`src/rtl/transaccion_pkg.sv`:
```
// transaccion_pkg: state encoding shared by the transaction control block
package transaccion_pkg;
  localparam int STATE_W = 3;
  typedef enum logic [STATE_W-1:0] {
    ST_RESET  = 3'd0,
    ST_INIT   = 3'd1,
    ST_IDLE   = 3'd2,
    ST_ACTIVE = 3'd3,
    ST_ERROR  = 3'd4
  } state_t;
endpackage

```
`src/rtl/control_transaccion_if.sv`:
```
// control_transaccion_if: FIFO status, thresholds and state flags of the control block
interface control_transaccion_if
  import transaccion_pkg::*;
#(
  parameter int NUM_FIFOS = 5,
  parameter int UMBRAL_W  = 3,
  parameter int ERRCNT_W  = 4
);
  logic                 init;
  logic                 err_clr;
  logic [UMBRAL_W-1:0]  umbralMF, umbralVC, umbralD;
  logic [NUM_FIFOS-1:0] fifo_empties, fifo_errors;
  logic                 init_out, idle_out, active_out, error_out;
  logic [UMBRAL_W-1:0]  umbralMF_out, umbralVC_out, umbralD_out;
  logic [STATE_W-1:0]   state, next_state;
  logic [NUM_FIFOS-1:0] error_mask;
  logic [ERRCNT_W-1:0]  error_count;
  modport master (
    output init, err_clr, umbralMF, umbralVC, umbralD, fifo_empties, fifo_errors,
    input  init_out, idle_out, active_out, error_out, umbralMF_out, umbralVC_out, umbralD_out,
           state, next_state, error_mask, error_count
  );
  modport slave (
    input  init, err_clr, umbralMF, umbralVC, umbralD, fifo_empties, fifo_errors,
    output init_out, idle_out, active_out, error_out, umbralMF_out, umbralVC_out, umbralD_out,
           state, next_state, error_mask, error_count
  );
endinterface

```
`src/rtl/contador_sat.sv`:
```
// contador_sat: up counter that sticks at all ones; clr beats inc
module contador_sat #(
  parameter int W = 4
) (
  input  logic         clk,
  input  logic         reset,
  input  logic         inc,
  input  logic         clr,
  output logic [W-1:0] cnt
);
  always_ff @(posedge clk or posedge reset)
    if (reset) cnt <= '0;
    else if (clr) cnt <= '0;
    else if (inc && !(&cnt)) cnt <= cnt + 1'b1;
endmodule

```
`src/rtl/control_transaccion.sv`:
```
// control_transaccion: RESET/INIT/IDLE/ACTIVE/ERROR sequencing for N transaction FIFOs
module control_transaccion
  import transaccion_pkg::*;
#(
  parameter int NUM_FIFOS = 5,
  parameter int UMBRAL_W  = 3,
  parameter int IDLE_DLY  = 4,
  parameter int ERR_HOLD  = 2,
  parameter int ERRCNT_W  = 4
) (
  input logic                  clk,
  input logic                  reset,
  control_transaccion_if.slave bus
);
  localparam int DMAX = IDLE_DLY > ERR_HOLD ? IDLE_DLY : ERR_HOLD;
  localparam int CW = $clog2(DMAX + 1);
  state_t               state, nxt;
  logic [CW-1:0]        dly, dly_n;
  logic [UMBRAL_W-1:0]  mf, vc, d;
  logic [NUM_FIFOS-1:0] mask;
  logic [ERRCNT_W-1:0]  cnt;
  logic                 all_empty, any_err, qual;
  assign all_empty = &bus.fifo_empties;
  assign any_err = |bus.fifo_errors;
  always_comb begin
    nxt = ST_RESET;
    case (state)
      ST_RESET:  nxt = ST_INIT;
      ST_INIT:   nxt = ST_IDLE;
      ST_IDLE:   nxt = bus.init ? ST_INIT : any_err ? ST_ERROR : all_empty ? ST_IDLE : ST_ACTIVE;
      ST_ACTIVE: nxt = bus.init ? ST_INIT : any_err ? ST_ERROR :
                       (all_empty && dly == CW'(IDLE_DLY - 1)) ? ST_IDLE : ST_ACTIVE;
      ST_ERROR:  nxt = any_err ? ST_ERROR : dly == CW'(ERR_HOLD - 1) ? ST_RESET : ST_ERROR;
      default:   nxt = ST_RESET;
    endcase
  end
  // one counter serves both the ACTIVE idle run and the ERROR clean run
  assign qual = (state == ST_ACTIVE && all_empty) || (state == ST_ERROR && !any_err);
  assign dly_n = (nxt != state || !qual) ? '0 : dly + 1'b1;
  always_ff @(posedge clk or posedge reset)
    if (reset) begin
      state <= ST_RESET;
      dly <= '0;
      mf <= '0;
      vc <= '0;
      d <= '0;
      mask <= '0;
    end else begin
      state <= nxt;
      dly <= dly_n;
      mask <= bus.err_clr ? '0 : mask | bus.fifo_errors;
      if (state == ST_INIT) begin
        mf <= bus.umbralMF;
        vc <= bus.umbralVC;
        d <= bus.umbralD;
      end
    end
  contador_sat #(.W(ERRCNT_W)) u_errcnt (
    .clk  (clk),
    .reset(reset),
    .inc  (nxt == ST_ERROR && state != ST_ERROR),
    .clr  (bus.err_clr),
    .cnt  (cnt)
  );
  assign bus.state = state;
  assign bus.next_state = nxt;
  assign bus.init_out = state == ST_INIT;
  assign bus.idle_out = state == ST_IDLE;
  assign bus.active_out = state == ST_ACTIVE;
  assign bus.error_out = state == ST_ERROR;
  assign bus.umbralMF_out = mf;
  assign bus.umbralVC_out = vc;
  assign bus.umbralD_out = d;
  assign bus.error_mask = mask;
  assign bus.error_count = cnt;
endmodule

```
`src/flat_wrapper.sv`:
```
// flat-port wrapper written by rule: the top's interface ports become plain ports
module control_transaccion_flat import transaccion_pkg::*;
#(
  parameter int NUM_FIFOS = 5,
  parameter int UMBRAL_W  = 3,
  parameter int IDLE_DLY  = 4,
  parameter int ERR_HOLD  = 2,
  parameter int ERRCNT_W  = 4
)
  (clk, reset, bus_init, bus_err_clr, bus_umbralMF, bus_umbralVC, bus_umbralD, bus_fifo_empties, bus_fifo_errors, bus_init_out, bus_idle_out, bus_active_out, bus_error_out, bus_umbralMF_out, bus_umbralVC_out, bus_umbralD_out, bus_state, bus_next_state, bus_error_mask, bus_error_count);
  control_transaccion_if #(.NUM_FIFOS(NUM_FIFOS), .UMBRAL_W(UMBRAL_W), .ERRCNT_W(ERRCNT_W)) bus_i ();
  input logic clk;
  input logic reset;
  input wire logic [$bits(bus_i.init)-1:0] bus_init;
  input wire logic [$bits(bus_i.err_clr)-1:0] bus_err_clr;
  input wire logic [$bits(bus_i.umbralMF)-1:0] bus_umbralMF;
  input wire logic [$bits(bus_i.umbralVC)-1:0] bus_umbralVC;
  input wire logic [$bits(bus_i.umbralD)-1:0] bus_umbralD;
  input wire logic [$bits(bus_i.fifo_empties)-1:0] bus_fifo_empties;
  input wire logic [$bits(bus_i.fifo_errors)-1:0] bus_fifo_errors;
  output wire logic [$bits(bus_i.init_out)-1:0] bus_init_out;
  output wire logic [$bits(bus_i.idle_out)-1:0] bus_idle_out;
  output wire logic [$bits(bus_i.active_out)-1:0] bus_active_out;
  output wire logic [$bits(bus_i.error_out)-1:0] bus_error_out;
  output wire logic [$bits(bus_i.umbralMF_out)-1:0] bus_umbralMF_out;
  output wire logic [$bits(bus_i.umbralVC_out)-1:0] bus_umbralVC_out;
  output wire logic [$bits(bus_i.umbralD_out)-1:0] bus_umbralD_out;
  output wire logic [$bits(bus_i.state)-1:0] bus_state;
  output wire logic [$bits(bus_i.next_state)-1:0] bus_next_state;
  output wire logic [$bits(bus_i.error_mask)-1:0] bus_error_mask;
  output wire logic [$bits(bus_i.error_count)-1:0] bus_error_count;
  assign bus_i.init = bus_init;
  assign bus_i.err_clr = bus_err_clr;
  assign bus_i.umbralMF = bus_umbralMF;
  assign bus_i.umbralVC = bus_umbralVC;
  assign bus_i.umbralD = bus_umbralD;
  assign bus_i.fifo_empties = bus_fifo_empties;
  assign bus_i.fifo_errors = bus_fifo_errors;
  assign bus_init_out = bus_i.init_out;
  assign bus_idle_out = bus_i.idle_out;
  assign bus_active_out = bus_i.active_out;
  assign bus_error_out = bus_i.error_out;
  assign bus_umbralMF_out = bus_i.umbralMF_out;
  assign bus_umbralVC_out = bus_i.umbralVC_out;
  assign bus_umbralD_out = bus_i.umbralD_out;
  assign bus_state = bus_i.state;
  assign bus_next_state = bus_i.next_state;
  assign bus_error_mask = bus_i.error_mask;
  assign bus_error_count = bus_i.error_count;
  control_transaccion #(.NUM_FIFOS(NUM_FIFOS), .UMBRAL_W(UMBRAL_W), .IDLE_DLY(IDLE_DLY), .ERR_HOLD(ERR_HOLD), .ERRCNT_W(ERRCNT_W)) u_core (.clk(clk), .reset(reset), .bus(bus_i));
endmodule
```
`config.mk`:
```
export PLATFORM = asap7
export DESIGN_NAME = control_transaccion_flat
export DESIGN_NICKNAME = d
export VERILOG_FILES = /design/src/rtl/transaccion_pkg.sv /design/src/rtl/control_transaccion_if.sv /design/src/rtl/contador_sat.sv /design/src/rtl/control_transaccion.sv /design/src/flat_wrapper.sv
export SDC_FILE = /design/constraint.sdc
export NUM_CORES = 1
export LEC_CHECK = 0
export BUFFER_PORTS_ARGS = -buffer_cell BUFx4_ASAP7_75t_R
export CAP_MARGIN = 0
export CELL_PAD_IN_SITES_DETAIL_PLACEMENT = 1
export CELL_PAD_IN_SITES_GLOBAL_PLACEMENT = 1
export CORE_UTILIZATION = 39
export CORNER = TC
export CTS_BUF_LIST = BUFx4_ASAP7_75t_R BUFx8_ASAP7_75t_R
export CTS_CLUSTER_SIZE = 20
export DETAILED_ROUTE_END_ITERATION = 6
export GPL_TIMING_DRIVEN = 0
export PLACE_DENSITY = 0.87
export SLEW_MARGIN = 20
export SYNTH_ARGS = -nofsm -noshare
export SYNTH_HDL_FRONTEND = slang
export SYNTH_SLANG_ARGS = --single-unit
```
`constraint.sdc`:
```
# times in ps, capacitances in fF
create_clock -name clk -period 270 [get_ports clk]
set_input_delay 13.5 -clock clk [delete_from_list [all_inputs] [get_ports clk]]
set_output_delay 13.5 -clock clk [all_outputs]
set_load 0.5 [all_outputs]
```
; ---- After elaboration in Yosys (flattened, before gate mapping)
; Index checks and enable logic that the tools add are counted.
[word_totals]
register_bits = 24
input_bits = 23
word_cells = 47
[op_classes]
add_sub_neg = 2
n_eq_ne = 9
mux = 13
bitwise_logic = 1
n_reduce_logical = 15
[ops]
columns = operator, n
row1 = $mux 3, 7
row2 = $pmux 3 s5, 1
row3 = $eq 3x2->1 const B, 3
row4 = $mux 4, 2
row5 = $eq 3x1->1 const B, 2
row6 = $eq 3x3->1 const B, 2
row7 = $logic_and 1x1->1, 5
row8 = $mux 5, 1
row9 = $or 5x5->5, 1
row10 = $reduce_and 5->1, 1
row11 = $reduce_or 5->1, 1
row12 = $add 4x1->4 const B, 1
row13 = $reduce_and 4->1, 1
row14 = $add 3x1->3 const B, 1
row15 = $logic_not 1->1, 3
row16 = $logic_not 3->1, 1
row17 = $ne 3x3->1, 1
row18 = $ne 3x3->1 const B, 1
row19 = $logic_or 1x1->1, 2
row20 = $mux 1, 2
row21 = $reduce_bool 2->1, 1

; ---- Longest topological paths before layout
; Gate-level depths: netlist (run 1).
[depth]
word_depth = 11
ltp_mapped = 5
depth_no_buf = 5

; ---- Hierarchy
; A second synthesis (run 1) with hierarchy kept.
[unflattened]
hier_cells = 123
area_unflattened_um2 = 18.196
[by_module_without_submodules]
columns = module, instances, cells_per_inst, area_each_um2, seq_area_each_um2
row1 = control_transaccion, 1, 100, 15.003, 7.582
row2 = contador_sat, 1, 23, 3.193, 1.516

; ---- Worst setup path after synthesis (run 1)
; OpenSTA, ideal clock, no wires.
[synth_timing]
kind = register to register
startpoint = reg u_core.state[2], in the netlist u_core.bus.state[2]
endpoint = reg u_core.d[0], in the netlist u_core.bus.umbralD_out[0]
setup_time_ps = 18.8
arrival_ps = 197.1
setup_slack_ps = 54.1
stages_incl_launch_ff = 6
path_buffers = 1
period_less_slack_ps = 215.9
cell_sequence = DFFASRHQNx1 > INVx1 > OR3x1 > BUFx3 > INVx2 > OA21x2
[synth_via]
elab_chain_cells = 1
[synth_rtl]
columns = item, line
row1 = from (decl), control_transaccion.sv:17  ; state_t state, nxt;
row2 = from (signal assigned), control_transaccion.sv:49  ; state <= nxt;
row3 = $eq 3x1->1, n/a
row4 = named net bus_init_out, flat_wrapper.sv:21  ; output wire logic [$bits(bus_i.init_out)-1:0] bus_init_out;
row5 = to (signal assigned), control_transaccion.sv:55  ; d <= bus.umbralD;
row6 = to (decl), control_transaccion.sv:19  ; logic [UMBRAL_W-1:0] mf, vc, d;
; The timed path passes the listed nets, and every way through them passes these cells.
; A chain may end at the register's enable or synchronous reset.

; ---- Worst setup path after layout (run 1)
[layout_timing]
startpoint = reg u_core.state[2], in the netlist u_core.bus.state[2]
endpoint = out bus_next_state[0]
[layout_via]
elab_chain_cells = 2
elab_cells_between_ends = 6
classes_between = 4 x eq/ne / 1 x mux / 1 x reduce/logical
[layout_rtl]
columns = item, line
row1 = $eq 3x3->1 (tied with other cells), control_transaccion.sv:27  ; case (state)
row2 = $pmux 3 s5 (*), control_transaccion.sv:27
row3 = to (decl), flat_wrapper.sv:29  ; output wire logic [$bits(bus_i.next_state)-1:0] bus_next_state;
; Mark *: on every way between the ends. The rest lies on a longest branch, timed or not.

==> results of run 1 <==
[cells by family after synthesis]
group | count (synthesis)
other cells | 1
buf+inv | 27
compound gates | 28
simple gates | 38
flops | 24
xor+xnor | 2
[flip-flops by register name (all words and copies together), names as in the netlist]
name,cells
u_core.u_errcnt.cnt,4
u_core.bus.state,3
u_core.bus.umbralMF_out,3
u_core.bus.umbralVC_out,3
u_core.bus.umbralD_out,3
u_core.dly,3
u_core.bus.error_mask,5
[metrics by stage]
stage | worst slack, ps | instances | power (mW)
2_1_floorplan | 54.1 | 143 | 0.272
3_3_place_gp | 35.0 | 241 | 0.371
3_5_place_dp | 31.0 | 241 | 0.377
4_1_cts | -5.56 | 261 | 0.473
5_1_grt | -12.5 | 267 | 0.506
6_report | -7.67 | 267 | 0.488
[cell usage after synthesis, drive strengths merged]
cell,count
AND2,5
AND3,5
AND5,1
AO21,5
AO22,1
AO32,2
AOI21,1
BUF,1
DFFASRHQN,24
INV,26
NAND2,6
NOR2,2
OA21,14
OA211,3
OAI21,2
OR2,10
OR3,7
OR4,1
OR5,1
TIEHI,1
XNOR2,1
XOR2,1
[metal layers]
metal	share of wire, %	routed length (µm)	up-vias	global-route usage [%]
M7	0	0	-	0
M1	-	-	561	-
M6	0	0	0	0
M5	5.1	24	0	3.08
M3	54	257	80	17.9
M4	7.4	35	30	2.99
M2	33	155	797	14.1
[cell type report]
class	count	share of cell area, %
tie	24	3.86
buffer	1	0.537
clock inverter	1	0.268
multi-input combinational	68	25.3
clock buffer	3	1.13
sequential	24	33.5
inverter	26	4.62
tap	48	5.15
timing repair buffer	72	25.7
[what timing repair did]
action	in CTS	in global routing
setup buffers	10	5
endpoints found under the setup margin	3	3
hold buffers	7	1
pin swaps	5	2
resized for setup	10	2
endpoints found under the hold margin	6	1
[power by group]
part / switching, mW / internal, mW / total (mW) / leakage, nW
Sequential: 0.0151 / 0.130 / 0.145 / 4.02
Combinational: 0.109 / 0.179 / 0.288 / 17.8
Clock: 0.0334 / 0.0218 / 0.0552 / 0.435
Total: 0.158 / 0.331 / 0.488 / 22.3
[worst reg2reg max path, stage by stage, from the launching register on]
cell and delay, ps:
DFFASRHQNx1 69, INVx2 20, BUFx3 25, NAND2x2 10
OR3x1 48, OR3x1 42, OA211x2 35
[final timing paths]
check,startpoint,to,slack [ps],cells past startpoint
setup / recovery,u_core.bus.state[2],bus_next_state[0],-8,5
max in group asynchronous,reset,u_core.bus.error_mask[2],223,2
setup reg to reg,u_core.bus.state[1],u_core.u_errcnt.cnt[2],17,6
hold reg to reg,u_core.u_errcnt.cnt[3],u_core.u_errcnt.cnt[3],62,1
min in group asynchronous,reset,u_core.bus.umbralD_out[0],11,2
hold / removal,bus_err_clr,u_core.u_errcnt.cnt[3],1,4
==> impl_metrics.ini, run 1 <==
[clocking]
clkSlewWorstSetupHoldPaths_ps = 27
cts_root_buf = BUFx4
clock_path_buffers = 2
clock_sinks = 24
cts-buffers-inserted = 3
cts_tree = built
insertion_delay_ps = 54
cts_max_level = 1

[synthesis]
synth_comb_area_leader = simple AND/OR/NAND/NOR gates
yosys.area_share.simple_pct = 20.1
synthAdderAreaFrac_pct = 0
yosysWarnings = 1
syn_area_per_cell_um2 = 0.142
ys_seq_elements = 24
synth-xor-area-share_pct = 1.88
synth-seq-area-share_pct = 53.2
synth_cells = 120
synth_cell_types = 24
synth_top_area_share_pct = 53.2
synth_top_cell_by_area = DFFASRHQNx1
synth.area.top_cells = DFFASRHQNx1, OA21x2, INVx1, OR2x2, OR3x1
synth_compound_area_share_pct = 17.2
netlist_area_um2 = 17.1

[layout]
nets = 243
multi_input_area_um2 = 6.87
diodes = 0
register_area_um2 = 9.10
fillers = 343
final_cell_mix = BUFx4, DFFASRHQNx1, TIEHIx1
final_area_um2 = 27.2
finish.utilization_pct = 63.6
layout_commonest_cell = BUFx4
area_growth_pct = 59.0
drive_gt1_share_pct = 54.8

[critical_path]
critical_path_class = register to output port
crit_required_ps = 257
critical_path.top_delay_family = flip-flops
critPathLaunchType = register
arrival_ps = 264
path_max_fanout = 4
cpPeakStageDelay_ps = 79
worst-path-buf-inv = 1
cpMostUsedCell = AO21x1
cp-end-kind = output port
cpMaxStageDelayCell = DFFASRHQNx1
crit_chain = AND3x4 > AO21x1 > AO21x1 > AO22x2 > BUFx6f

[timing]
fin_crit_ps = 278
hold_viol_final = 0
grt_setup_unrepaired = yes
period_share_pct = 103
clock_skew_ps = 3.10
timing.hold.ws_ps = 1.32
worst_pin_slew_ps = 201
fmax_mhz = 3600
setup-tns-final_ps = -13.7
setup_viol = 2
relSlewSlack_pct = 37.3
setup_ws_ps = -7.67
slew_viol_final = 0

[route]
post_drt_wl_per_cell_um = 1.77
routed_wl_um = 473
first_iter_violations = 40
drtPass1Iterations = 4
drc = 0
via_per_inst = 5.50
drtAntennaViolNets = 0
vias = 1468

[global_route]
track_usage_pct = 7.87
gr-total-overflow = 0
grt_pass1_wl_um = 744
grt_pass1_vias = 1507
grt_max_degree = 25

[floorplanning]
dieArea_um2 = 74.3
die_h_um = 8.62
num_rows = 24
ios = 51
fp.dieW_um = 8.62
core_area_um2 = 42.7
initial_core_util_pct = 40.0

[place]
gp_congestion = 0.519
placed_cell_area_um2 = 24.6
dpl.hpwl_um = 354
io_buffers = 50

[flow_run]
cap_violations = 0

[power]
power_density_mw_per_mm2 = 18000
p_leak_nw = 22.3
ir_worst_vdd_v = 0.00434

[status]
failed_checks = negative setup slack
outcome = complete, but fails checks

[min_path]
min_path_type = primary input to register
Power figures use the tool's default switching activity.
==> inputs of run 2 (changes only) <==
--- a/config.mk
+++ b/config.mk
@@ -15,7 +15,9 @@
 export CTS_CLUSTER_SIZE = 20
 export DETAILED_ROUTE_END_ITERATION = 6
 export GPL_TIMING_DRIVEN = 0
-export PLACE_DENSITY = 0.87
+export PLACE_DENSITY_LB_ADDON = 0.1
+export SETUP_SLACK_MARGIN = 40.0
+export SKIP_LAST_GASP = 1
 export SLEW_MARGIN = 20
 export SYNTH_ARGS = -nofsm -noshare
 export SYNTH_HDL_FRONTEND = slang
==> run 2 against run 1 <==
The flow still finishes with violations (negative setup slack). Worst hold slack improved by 1.9 ps. Non-clock buffer count up 7. Power is 9.9% higher. Maximum frequency grew 1.1%. Worst setup slack better by 3.1 ps. Via count grew 3.1%. Cell count rose by 2.2%. Core utilization grew 2.9 points. Critical path depth increased by 1. Combinational power increased by 18%. Clock power decreased by 8.7%. Clock-buffer cell count is the same. Largest power group unchanged.
==> impl_metrics.ini, run 2 (synthesized netlist as in run 1, its figures left out) <==
[power]
power_density_mw_per_mm2 = 18900
ir_worst_vdd_v = 0.00383
p_leak_nw = 24.6

[min_path]
min_from = bus_umbralVC[1]
hold_depth = 3
hold-path-endpoint = u_core.bus.umbralVC_out[1]
min_path_type = primary input to register

[route]
post_drt_wl_per_cell_um = 1.87
m4_length_um = 32
vias = 1514
routed_wl_um = 510
drtPass1Iterations = 2
via_per_inst = 5.55
wl_m3_um = 278
drtAntennaViolNets = 0
wirelength_m2_um = 168
drc = 0
first_iter_violations = 11

[timing]
fmax_mhz = 3640
relSlewSlack_pct = 36.5
worst_pin_slew_ps = 203
clock_skew_ps = 2.26
slew_viol_final = 0
period_share_pct = 102
timing.hold.ws_ps = 3.17
grt_setup_unrepaired = yes
hold_viol_final = 0
setup_ws_ps = -4.54
setup_viol = 2
fin_crit_ps = 275

[status]
failed_checks = negative setup slack
outcome = complete, but fails checks

[critical_path]
reg2regPathDepth = 8
critPathLaunchType = register
path_max_fanout = 3
reg2reg_from = u_core.bus.state[2]
arrival_ps = 261
rr_endpoint = u_core.bus.umbralMF_out[2]
cp-end-kind = output port
crit_required_ps = 257
rrSetupSlack_ps = 18
critical_path_class = register to output port

[floorplanning]
num_rows = 24
initial_core_util_pct = 40.0
fp.dieW_um = 8.62
dieArea_um2 = 74.3
core_area_um2 = 42.7
ios = 51
die_h_um = 8.62

[global_route]
grt_pass1_wl_um = 751
gr-total-overflow = 0
grt_pass1_vias = 1541
track_usage_pct = 8.01
grt_max_degree = 25

[layout]
nets = 250
largest_reg_flops = 5
diodes = 0
final_area_um2 = 28.4
area_growth_pct = 66.2
drive_gt1_share_pct = 57.3
final_cell_mix = BUFx4, DFFASRHQNx1, TIEHIx1
layout_commonest_cell = BUFx4

[clocking]
clkSlewWorstSetupHoldPaths_ps = 24
cts_tree = built
clock_sinks = 24
insertion_delay_ps = 53
clock_path_buffers = 2
cts-buffers-inserted = 3
cts_max_level = 1
cts_root_buf = BUFx4

[place]
gp_congestion = 0.511
io_buffers = 50
placed_cell_area_um2 = 24.6
dpl.hpwl_um = 321

[flow_run]
cap_violations = 0
[run 2: worst max-delay path by stage]
stage / startpoint / endpoint / slack, ps
6_report: u_core.bus.state[0] / bus_next_state[0] / -5
5_1_grt: u_core.bus.state[1] / bus_next_state[0] / -11
4_1_cts: u_core.bus.state[0] / bus_next_state[0] / 2
3_5_place_dp: u_core.bus.state[2] / u_core.bus.umbralVC_out[0] / 30
3_3_place_gp: u_core.bus.state[2] / u_core.bus.umbralMF_out[1] / 34
2_1_floorplan: u_core.bus.state[2] / u_core.bus.umbralD_out[0] / 54
[run 2: report_power, final]
| group | switching, mW | internal [mW] | total (mW) |
|---|---|---|---|
| Combinational | 0.125 | 0.215 | 0.340 |
| Sequential | 0.0164 | 0.130 | 0.146 |
| Clock | 0.0300 | 0.0204 | 0.0504 |
[run 2: metrics by stage]
stage,utilization (%),power [mW],TNS [ps],instances,worst slack [ps]
floorplan,-,0.272,0,143,54.1
global placement,57.6,0.371,0,241,34.4
detailed placement,57.6,0.375,0,241,30.3
CTS,63.9,0.485,0,265,1.91
global route,66.5,0.554,-18.5,273,-11.0
finish,66.5,0.537,-5.37,273,-4.54
[run 2: per-layer routing]
metal / track usage, % / vias up / part of all wire [%]
M5: 3.53 / 0 / 5.7
M6: 0 / 0 / 0
M2: 15.0 / 828 / 33
M7: 0 / - / 0
M3: 18.2 / 77 / 55
M4: 2.01 / 35 / 6.3
M1: - / 574 / -
[run 2: layout make-up]
class                   count  area (µm²)
fillers                   341        14.3
flip-flops and latches     24        9.10
repair buffers             79        7.98
multi-input cells          68        7.17
well taps                  48        1.40
inverters                  26        1.25
tie cells                  24        1.05
clock buffers               3       0.306
plain buffers               1       0.146
[run 2: worst max-delay path, stage by stage, from the launching register on]
cell,delay [ps]
DFFASRHQNx1,72
INVx2,14
AND3x4,28
AO21x1,23
AO21x1,22
AO22x2,30
BUFx6f,18
[run 2: timing repair]
action,in CTS,in global routing
hold buffers,8,0
setup buffers,13,8
pin swaps,9,12
gates resized for setup,15,13
cloned,0,0
endpoints found under the hold margin,7,0
endpoints found under the setup margin,14,14
==> inputs of run 3 (changes only) <==
--- a/config.mk
+++ b/config.mk
@@ -5,11 +5,12 @@
 export SDC_FILE = /design/constraint.sdc
 export NUM_CORES = 1
 export LEC_CHECK = 0
+export ABC_CLOCK_PERIOD_IN_PS = 230
 export BUFFER_PORTS_ARGS = -buffer_cell BUFx4_ASAP7_75t_R
 export CAP_MARGIN = 0
 export CELL_PAD_IN_SITES_DETAIL_PLACEMENT = 1
 export CELL_PAD_IN_SITES_GLOBAL_PLACEMENT = 1
-export CORE_UTILIZATION = 39
+export CORE_UTILIZATION = 35
 export CORNER = TC
 export CTS_BUF_LIST = BUFx4_ASAP7_75t_R BUFx8_ASAP7_75t_R
 export CTS_CLUSTER_SIZE = 20
==> constraint.sdc (replaced) <==
# times in ps, capacitances in fF
create_clock -name clk -period 230 [get_ports clk]
set_input_delay 11.5 -clock clk [delete_from_list [all_inputs] [get_ports clk]]
set_output_delay 11.5 -clock clk [all_outputs]
set_load 0.5 [all_outputs]
==> run 3 against run 2 <==
Design area up 7.7%. The run still ends with negative setup slack unresolved. Clock skew increased by 0.58 ps. First-iteration DRC count rose to 2.5 times the previous value. Sequential share of layout area is 2.3 points lower. Sequential cell count did not move. Sequential power up 17%. Routed wire length is 2.4% higher. Clock-buffer cell count is the same. Clock power is 32% higher. Worst setup slack worse by 50 ps. Core utilization decreased by 0.97 points. Power is 26% higher.
==> impl_metrics.ini, run 3 (synthesized netlist as in run 1, its figures left out) <==
[power]
power_density_mw_per_mm2 = 22000
p_leak_nw = 28.3
ir_worst_vdd_v = 0.00435

[layout]
diodes = 0
largest_reg_flops = 5
fillers = 371
nets = 272
final_area_um2 = 30.6
area_growth_pct = 79.0
drive_gt1_share_pct = 60.9
finish.utilization_pct = 65.6
final_cell_mix = BUFx4, DFFASRHQNx1, TIEHIx1
register_area_um2 = 9.10
multi_input_area_um2 = 7.12
layout_commonest_cell = BUFx4

[global_route]
grt_pass1_wl_um = 748
track_usage_pct = 7.56
gr-total-overflow = 0
grt_pass1_vias = 1584
grt_max_degree = 25

[timing]
setup_viol = 23
worst_pin_slew_ps = 201
slew_viol_final = 0
setup_ws_ps = -54.5
period_share_pct = 124
clock_skew_ps = 2.84
fmax_mhz = 3510
hold_viol_final = 0
grt_setup_unrepaired = yes
fin_crit_ps = 285
relSlewSlack_pct = 37.1

[critical_path]
cpPeakStageDelay_ps = 85
rrSetupSlack_ps = -34
rr_endpoint = u_core.bus.umbralVC_out[0]
crit_chain = AND3x4 > AO21x1 > AO21x1 > AO22x2 > BUFx6f
cpMostUsedCell = AO21x1
critPathLaunchType = register
cp-end-kind = output port
critical_path_class = register to output port
path_max_fanout = 5
reg2reg_from = u_core.bus.state[2]
cpMaxStageDelayCell = DFFASRHQNx1
reg2regPathDepth = 8
crit_required_ps = 219
arrival_ps = 273

[route]
via_per_inst = 5.38
vias = 1603
first_iter_violations = 28
drtPass1Iterations = 3
routed_wl_um = 522
post_drt_wl_per_cell_um = 1.75
drtAntennaViolNets = 0
drc = 0

[clocking]
cts_tree = built
clock_path_buffers = 2
insertion_delay_ps = 55
clock_sinks = 24
clkSlewWorstSetupHoldPaths_ps = 27
cts_root_buf = BUFx4
cts_max_level = 1
cts-buffers-inserted = 3

[floorplanning]
ios = 51
num_rows = 25
fp.dieW_um = 8.99
core_area_um2 = 46.7
initial_core_util_pct = 36.6
dieArea_um2 = 80.8
die_h_um = 8.99

[min_path]
min_from = bus_fifo_errors[4]
min_path_type = primary input to register
hold_depth = 3
hold-path-endpoint = u_core.bus.error_mask[4]

[place]
placed_cell_area_um2 = 24.8
dpl.hpwl_um = 328
gp_congestion = 0.498
pre_cts_ws_ps = 5.15
io_buffers = 50

[flow_run]
cap_violations = 0

[status]
outcome = complete, but fails checks
failed_checks = negative setup slack
==> run 3: area by class of cell <==
class                           count  area share, %
Buffer                              1          0.477
Clock buffer                        3           1.00
Clock inverter                      1          0.238
Inverter                           26           4.10
Multi-Input combinational cell     68           23.3
Sequential cell                    24           29.7
Tap cell                           50           4.77
Tie cell                           24           3.43
Timing Repair Buffer              101           33.0
==> run 3: repair_timing <==
| item | 4_1_cts | 5_1_grt |
|---|---|---|
| resized for setup | 8 | 21 |
| setup buffers | 9 | 24 |
| hold buffers | 18 | 0 |
| endpoints found under the setup margin | 28 | 31 |
| pin swaps | 7 | 11 |
| hold endpoints to repair | 17 | 0 |
==> run 3: worst max-delay path by stage <==
stage / start / endpoint
2_1_floorplan: u_core.bus.state[0] / u_core.dly[2]
3_5_place_dp: u_core.bus.state[0] / u_core.dly[2]
3_3_place_gp: u_core.bus.state[0] / u_core.dly[2]
5_1_grt: u_core.bus.state[2] / bus_next_state[0]
4_1_cts: u_core.bus.state[0] / bus_next_state[0]
6_report: u_core.bus.state[2] / bus_next_state[0]
==> run 3: stage by stage <==
step / cells / setup TNS [ps] / total power, mW / hold WS, ps
2_1_floorplan: 143 / 0 / 0.330 / 6.11
3_3_place_gp: 243 / 0 / 0.447 / 30.3
3_5_place_dp: 243 / 0 / 0.452 / 31.0
4_1_cts: 274 / -212 / 0.560 / 0.919
5_1_grt: 298 / -625 / 0.696 / 0.356
6_report: 298 / -503 / 0.674 / 1.69
==> run 3: power by group <==
group          internal (mW)  switching [mW]  total, mW
Clock                 0.0257          0.0407     0.0663
Sequential             0.152          0.0189      0.171
Combinational          0.283           0.154      0.436
==> run 3: worst max-delay path: cells and delay by family, from the launching register on <==
kind / cells / cell delay [ps]
simple gates: 1 / 39
compound gates: 3 / 76
buf+inv: 1 / 18
flops: 1 / 85
==> run 3: routing by layer <==
metal	global-route usage, %	vias up	wire length [µm]
M5	3.90	0	30
M3	16.7	80	280
M4	2.31	30	37
M1	-	619	-
M7	0	-	0
M2	13.7	874	173
M6	0	0	0
